### src/rtl/store_cache_controller_multi.sv
// store_cache_controller_multi: in-order speculative store queue feeding a set-associative cache port with invalidate service
module store_cache_controller_multi #(
  parameter int ADDR_W      = 32,
  parameter int PORT_BYTES  = 4,
  parameter int WAYS        = 2,
  parameter int ID_W        = 2,
  parameter int QUEUE_DEPTH = 4
) (
  input  logic                                   clk_i,
  input  logic                                   rst_n_i,
  input  logic                                   stu_valid_i,
  output logic                                   stu_ready_o,
  input  logic [ADDR_W-1:0]                      stu_address_i,
  input  logic [8*PORT_BYTES-1:0]                stu_data_i,
  input  logic [1:0]                             stu_width_i,
  input  logic                                   stu_cachable_i,
  input  logic                                   stu_bufferable_i,
  input  logic                                   stu_speculative_i,
  input  logic [ID_W-1:0]                        stu_spec_id_i,
  input  logic                                   spec_resolved_i,
  input  logic [ID_W-1:0]                        spec_id_i,
  input  logic                                   spec_kill_i,
  input  logic                                   ext_invalidate_i,
  input  logic [ADDR_W-$clog2(PORT_BYTES)-1:0]   ext_address_i,
  input  logic                                   ext_acknowledge_i,
  output logic                                   cpu_acknowledge_o,
  output logic                                   cpu_request_o,
  output logic                                   port0_request_o,
  input  logic                                   port0_granted_i,
  input  logic                                   hit_i,
  input  logic [WAYS-1:0]                        way_hit_i,
  output logic                                   cache_read_o,
  output logic                                   cache_write_o,
  output logic [ADDR_W-$clog2(PORT_BYTES)-1:0]   cache_address_o,
  output logic [PORT_BYTES-1:0]                  cache_byte_write_o,
  output logic [8*PORT_BYTES-1:0]                cache_data_o,
  output logic [WAYS-1:0]                        cache_enable_way_o,
  output logic [3:0]                             cache_enable_o,
  output logic                                   cache_dirty_o,
  output logic                                   cache_valid_o,
  input  logic                                   str_buf_full_i,
  output logic                                   str_buf_push_o,
  output logic [1:0]                             str_buf_width_o,
  output logic                                   done_o,
  output logic                                   idle_o
);
  localparam int OB = $clog2(PORT_BYTES);
  localparam int WA = ADDR_W - OB;
  localparam int PW = $clog2(QUEUE_DEPTH);
  typedef enum logic [2:0] {IDLE, WAIT_CACHE, COMPARE, COMPARE_INV, WRITE_DATA, MEMORY_WRITE, INVALIDATE} state_t;
  state_t state, state_n;
  logic [QUEUE_DEPTH-1:0] q_valid, q_spec, q_kill, q_cach, q_buf;
  logic [ID_W-1:0] q_id [QUEUE_DEPTH];
  logic [ADDR_W-1:0] q_addr [QUEUE_DEPTH];
  logic [8*PORT_BYTES-1:0] q_data [QUEUE_DEPTH];
  logic [1:0] q_width [QUEUE_DEPTH];
  logic [PW-1:0] head, tail;
  logic [PW:0] count;
  logic inv;
  logic [WA-1:0] inv_addr;
  logic push, pop, res_hit, head_killed, head_ready;
  logic [ADDR_W-1:0] head_addr;
  logic [8*PORT_BYTES-1:0] head_data, lane_data;
  logic [1:0] head_width, lsz;
  logic [OB:0] sz;
  logic [OB-1:0] off;
  logic [PORT_BYTES-1:0] lane_be;
  assign stu_ready_o = count != (PW+1)'(QUEUE_DEPTH);
  assign push = stu_valid_i && stu_ready_o;
  assign res_hit = spec_resolved_i && stu_spec_id_i == spec_id_i;
  assign idle_o = state == IDLE && count == '0;
  assign head_addr = q_addr[head];
  assign head_data = q_data[head];
  assign head_width = q_width[head];
  assign head_killed = q_valid[head] && q_kill[head];
  assign head_ready = q_valid[head] && !q_spec[head] && !q_kill[head];
  // double-width stores on a narrow port collapse to a full-port store
  assign lsz = head_width > 2'(OB) ? 2'(OB) : head_width;
  assign sz = (OB+1)'(1) << lsz;
  assign off = head_addr[OB-1:0] & ~OB'(sz - (OB+1)'(1));
  assign lane_be = ~({PORT_BYTES{1'b1}} << sz) << off;
  assign lane_data = head_data << {off, 3'b000};
  always_comb begin
    state_n = state;
    pop = 1'b0;
    done_o = 1'b0;
    port0_request_o = 1'b0;
    cpu_acknowledge_o = 1'b0;
    cpu_request_o = 1'b0;
    cache_read_o = 1'b0;
    cache_write_o = 1'b0;
    cache_address_o = '0;
    cache_byte_write_o = '0;
    cache_data_o = '0;
    cache_enable_o = 4'b0000;
    cache_dirty_o = 1'b0;
    cache_valid_o = 1'b0;
    str_buf_push_o = 1'b0;
    str_buf_width_o = 2'b00;
    case (state)
      IDLE: begin
        if (head_killed) begin
          pop = 1'b1;
          done_o = 1'b1;
        end else if (ext_invalidate_i) begin
          port0_request_o = 1'b1;
          if (port0_granted_i) begin
            cache_read_o = 1'b1;
            cache_address_o = ext_address_i;
            cache_enable_o = 4'b0011;
            cpu_acknowledge_o = 1'b1;
            state_n = WAIT_CACHE;
          end
        end else if (head_ready && q_cach[head]) begin
          port0_request_o = 1'b1;
          if (port0_granted_i) begin
            cache_read_o = 1'b1;
            cache_address_o = head_addr[ADDR_W-1:OB];
            cache_enable_o = 4'b0011;
            state_n = WAIT_CACHE;
          end
        end else if (head_ready) state_n = MEMORY_WRITE;
      end
      WAIT_CACHE: state_n = inv ? COMPARE_INV : COMPARE;
      COMPARE: state_n = hit_i ? WRITE_DATA : MEMORY_WRITE;
      COMPARE_INV: state_n = hit_i ? INVALIDATE : IDLE;
      WRITE_DATA: begin
        port0_request_o = 1'b1;
        if (port0_granted_i) begin
          cache_write_o = 1'b1;
          cache_address_o = head_addr[ADDR_W-1:OB];
          cache_byte_write_o = lane_be;
          cache_data_o = lane_data;
          cache_enable_o = 4'b1100;
          cache_dirty_o = 1'b1;
          pop = 1'b1;
          done_o = 1'b1;
          state_n = IDLE;
        end
      end
      INVALIDATE: begin
        port0_request_o = 1'b1;
        if (port0_granted_i) begin
          cache_write_o = 1'b1;
          cache_address_o = inv_addr;
          cache_enable_o = 4'b0010;
          state_n = IDLE;
        end
      end
      MEMORY_WRITE: begin
        cache_address_o = head_addr[ADDR_W-1:OB];
        cache_data_o = lane_data;
        if (q_buf[head]) begin
          if (!str_buf_full_i) begin
            str_buf_push_o = 1'b1;
            str_buf_width_o = head_width;
            pop = 1'b1;
            done_o = 1'b1;
            state_n = IDLE;
          end
        end else begin
          cpu_request_o = !ext_acknowledge_i;
          if (ext_acknowledge_i) begin
            pop = 1'b1;
            done_o = 1'b1;
            state_n = IDLE;
          end
        end
      end
      default: state_n = IDLE;
    endcase
  end
  always_ff @(posedge clk_i) begin
    if (!rst_n_i) begin
      state <= IDLE;
      head <= '0;
      tail <= '0;
      count <= '0;
      q_valid <= '0;
      q_spec <= '0;
      q_kill <= '0;
      inv <= 1'b0;
      inv_addr <= '0;
      cache_enable_way_o <= '0;
    end else begin
      state <= state_n;
      if (cpu_acknowledge_o) inv_addr <= ext_address_i;
      if (cache_read_o) inv <= cpu_acknowledge_o;
      if (state == COMPARE || state == COMPARE_INV) cache_enable_way_o <= way_hit_i;
      for (int i = 0; i < QUEUE_DEPTH; i++)
        if (spec_resolved_i && q_valid[i] && q_spec[i] && q_id[i] == spec_id_i) begin
          q_spec[i] <= 1'b0;
          q_kill[i] <= spec_kill_i;
        end
      if (push) begin
        q_valid[tail] <= 1'b1;
        q_spec[tail] <= stu_speculative_i && !res_hit;
        q_kill[tail] <= stu_speculative_i && res_hit && spec_kill_i;
        q_id[tail] <= stu_spec_id_i;
        q_addr[tail] <= stu_address_i;
        q_data[tail] <= stu_data_i;
        q_width[tail] <= stu_width_i;
        q_cach[tail] <= stu_cachable_i;
        q_buf[tail] <= stu_bufferable_i;
        tail <= tail + PW'(1);
      end
      if (pop) begin
        q_valid[head] <= 1'b0;
        head <= head + PW'(1);
      end
      count <= count + (PW+1)'(push) - (PW+1)'(pop);
    end
  end
endmodule

### config.mk
export PLATFORM = ihp-sg13g2
export DESIGN_NAME = store_cache_controller_multi
export DESIGN_NICKNAME = d
export VERILOG_FILES = /design/src/rtl/store_cache_controller_multi.sv
export SDC_FILE = /design/constraint.sdc
export NUM_CORES = 1
export LEC_CHECK = 0
export ABC_AREA = 1
export BUFFER_PORTS_ARGS = -buffer_cell sg13g2_buf_4
export CAP_MARGIN = 25
export CORE_UTILIZATION = 30
export DETAILED_ROUTE_END_ITERATION = 6
export PLACE_DENSITY_LB_ADDON = 0.3
export SETUP_SLACK_MARGIN = 0.5
export SKIP_CTS_REPAIR_TIMING = 1
export SLEW_MARGIN = 5
export SYNTH_ARGS = -nofsm -noshare
export SYNTH_HDL_FRONTEND = slang
export SYNTH_SLANG_ARGS = --single-unit
### constraint.sdc
create_clock -name clk_i -period 1.59 [get_ports clk_i]
set_input_delay 0.0795 -clock clk_i [delete_from_list [all_inputs] [get_ports clk_i]]
set_output_delay 0.0795 -clock clk_i [all_outputs]
set_load 0.01 [all_outputs]
==> flow_summary.ini <==
[synthesis]
netlist_instances = 2040
synth_compound_area_frac = 0.183
synth_flop_cell = dfrbpq_1
synth_comb_area_leader = simple AND/OR/NAND/NOR gates
ys_warn_count = 1
synth-seq-cells = 337
syn-cell-area_mm2 = 0.0307
synthMuxAreaShare = 0
synthSimpleGateAreaFrac = 0.194
ys_seq_area_frac = 0.538
avgSynthCellArea_um2 = 15.0
synth_cell_types = 34
synth-xor-area-share = 0.00520

[placed_design]
place_congestion = 0.559
place_area_mm2 = 0.0373
place_ws_ns = -0.0820
portBuffers = 198
dp_hpwl_mm = 56.0

[critical_path]
crit_path_end_kind = output pin
cp-start-kind = register
worstSetupPathType = register to output pin
crit_buf_inv = 6
r2r-end = inv
slowest_delay_ns = 0.23
r2r.worst_path.cells = 15
reg2reg_slack_ns = 0.04
reg2reg_from = head[0]
arrival_ns = 1.75
crit_family = simple AND/OR/NAND/NOR gates
crit_required_ns = 1.51
cp_cell_sequence = inv_2 -> buf_1 -> nand3_1 -> nand2_2 -> nor2_2 -> nand3b_1 -> nor2b_1 -> a21oi_2 -> buf_8 -> buf_16 -> buf_16 -> a21oi_2 -> nand3b_1 -> buf_4
cp_max_fo = 8
cpMaxStageDelayCell = dfrbpq_2

[layout]
layout-drive-gt1-share = 0.223
antennaDiodeCount = 0
final_common_cell = nand2_1
areaGrowthSynthToFinish_pct = 49.9
layout_common_cells = nand2_1 (428), o21ai_1 (392), tiehi (337), dfrbpq_1 (328), buf_4 (204)
n_fill_cell = 5989
finish.utilization = 0.454
nets = 3021
final_area_mm2 = 0.0460

[clock_network]
cts-root-buf = buf_16
cts.sinks = 337
clockBufferDepth = 3
cts_buffers = 52
clk_pin_slew_worst_paths_ns = 0.03
cts_tree = built
htreeDepth = 3
clk_latency_ns = 0.28

[die]
coreArea_mm2 = 0.101
die_h_um = 355
die-area_mm2 = 0.126
initial_core_util = 0.303
dieWidth_um = 355
taps = 0
ios = 200
rows = 84

[route]
routed_wl_mm = 73.7
route.detailed.drc = 0
wl_per_cell_um = 25.3
wl_metal3_mm = 37.0
firstDrtPassIters = 5
initialDrtViolationCount = 737
vias_per_cell = 5.41
wl_metal4_mm = 1.19
antenna_left = 0
num_vias = 15700
metal2_length_mm = 35.6

[worst_hold_path]
min_path_cells = 3
worstHoldStart = stu_data_i[21]
hold_path_class = primary input to register
hold_path_end = q_data[2][21]

[sta]
fin_crit_ns = 1.83
fmax_ghz = 0.548
hold_viol_final = 0
grt_setup_unrepaired = yes
drv_fanout = 0
slew-limit-headroom = 0.888
drv_slew = 0
setup_ws_ns = -0.236
tightest_slew_ns = 0.281
skew_ns = 0.00919
finalSetupViolCount = 63
fin_crit_sh = 1.15

[global_route]
antenna_found_initial = 0
grt_pass1_vias = 16000
grt_pass1_wl_mm = 107
grt_max_degree = 9
gr-total-overflow = 0
grt_usage = 0.0719

[outcome]
status = finished, violations left
violations = negative setup slack

[power_and_ir_drop]
ir_drop_v = 0.0158
p_leak_nw = 3830
power_density_mw_per_mm2 = 755

[run]
cap_violations = 0
## flip-flops by register name, indices dropped and copies added (netlist names), named ones only
| name | count |
|---|---|
| q_addr | 128 |
| q_data | 128 |
| inv_addr | 30 |
| q_id | 8 |
| q_width | 8 |
| q_buf | 4 |
| q_cach | 4 |
| q_kill | 4 |
| q_spec | 4 |
| q_valid | 4 |
| count | 3 |
| state | 3 |
| cache_enable_way_o | 2 |
| head | 2 |
| tail | 2 |
| inv | 1 |
## per-stage QoR
step | hold slack, ns | total power [mW] | setup TNS, ns | std cells
2_1_floorplan | 0.179 | 21.8 | 0 | 2376
3_3_place_gp | 0.253 | 24.5 | -0.227 | 2705
3_5_place_dp | 0.255 | 24.7 | -0.151 | 2705
4_1_cts | -0.0885 | 32.7 | -19.53 | 2764
5_1_grt | 0.000891 | 36.3 | -21.83 | 2911
6_report | 0.0389 | 34.7 | -10.38 | 2911
## cell usage after synthesis, types with 2 or more instances
cell	instances	area, µm²
nor2b_1	8	72.6
nand2b_2	2	29.0
inv_2	4	29.0
nand2b_1	60	544
a21o_1	12	152
nor2_1	46	334
nand2_1	498	3610
buf_2	28	254
and2_1	2	18.1
a21oi_1	184	1670
nor3_1	16	145
nand4_1	2	21.8
a22oi_1	17	184
nand3_1	61	553
nand3b_1	29	368
nor2_2	5	54.4
xnor2_1	10	145
inv_1	185	1010
o21ai_1	392	3560
buf_8	2	47.2
nor2b_2	2	25.4
nand2_2	10	109
dfrbpq_1	337	16500
a221oi_1	3	43.5
nor4_1	3	32.7
buf_1	79	573
buf_4	36	523
## layer usage
metal	global-route usage	up-vias	part of all wire
Metal5	0	-	0
Metal4	0.000302	0	0.016
Metal3	0.137	223	0.50
Metal2	0.151	7164	0.48
Metal1	-	8354	-
## worst max-delay path by stage
stage	start	endpoint	slack (ns)	cells after the start
2_1_floorplan	head[1]	count[2]	0.30	14
3_3_place_gp	register	cache_data_o[24]	-0.09	12
3_5_place_dp	register	cache_data_o[24]	-0.08	12
4_1_cts	register	cache_data_o[24]	-0.43	12
5_1_grt	head[0]	cache_address_o[22]	-0.40	14
6_report	head[0]	cache_address_o[23]	-0.24	14
## final cells by class
type | instances | area [µm²] | area share
tie | 338 | 2450 | 0.0533
clock buffer | 58 | 2630 | 0.0572
inverter | 190 | 1110 | 0.0241
multi-input combinational | 1366 | 12400 | 0.269
clock inverter | 1 | 5.44 | 0.000118
sequential | 337 | 16500 | 0.359
timing repair buffer | 621 | 10900 | 0.237
## cells by family after synthesis
family          count (synthesis)
simple gates                  746
compound gates                609
flops                         337
buf+inv                       335
xor+xnor                       11
other cells                     2
## where the power goes
group,switching (mW),internal [mW]
sequential,1.12,15.7
combinational,5.06,4.84
clock,2.66,5.30
## worst min-delay path: stages
cell,delay (ns)
buf_4,0.06
inv_1,0.07
o21ai_1,0.07
(Power assumes the default switching activity.)
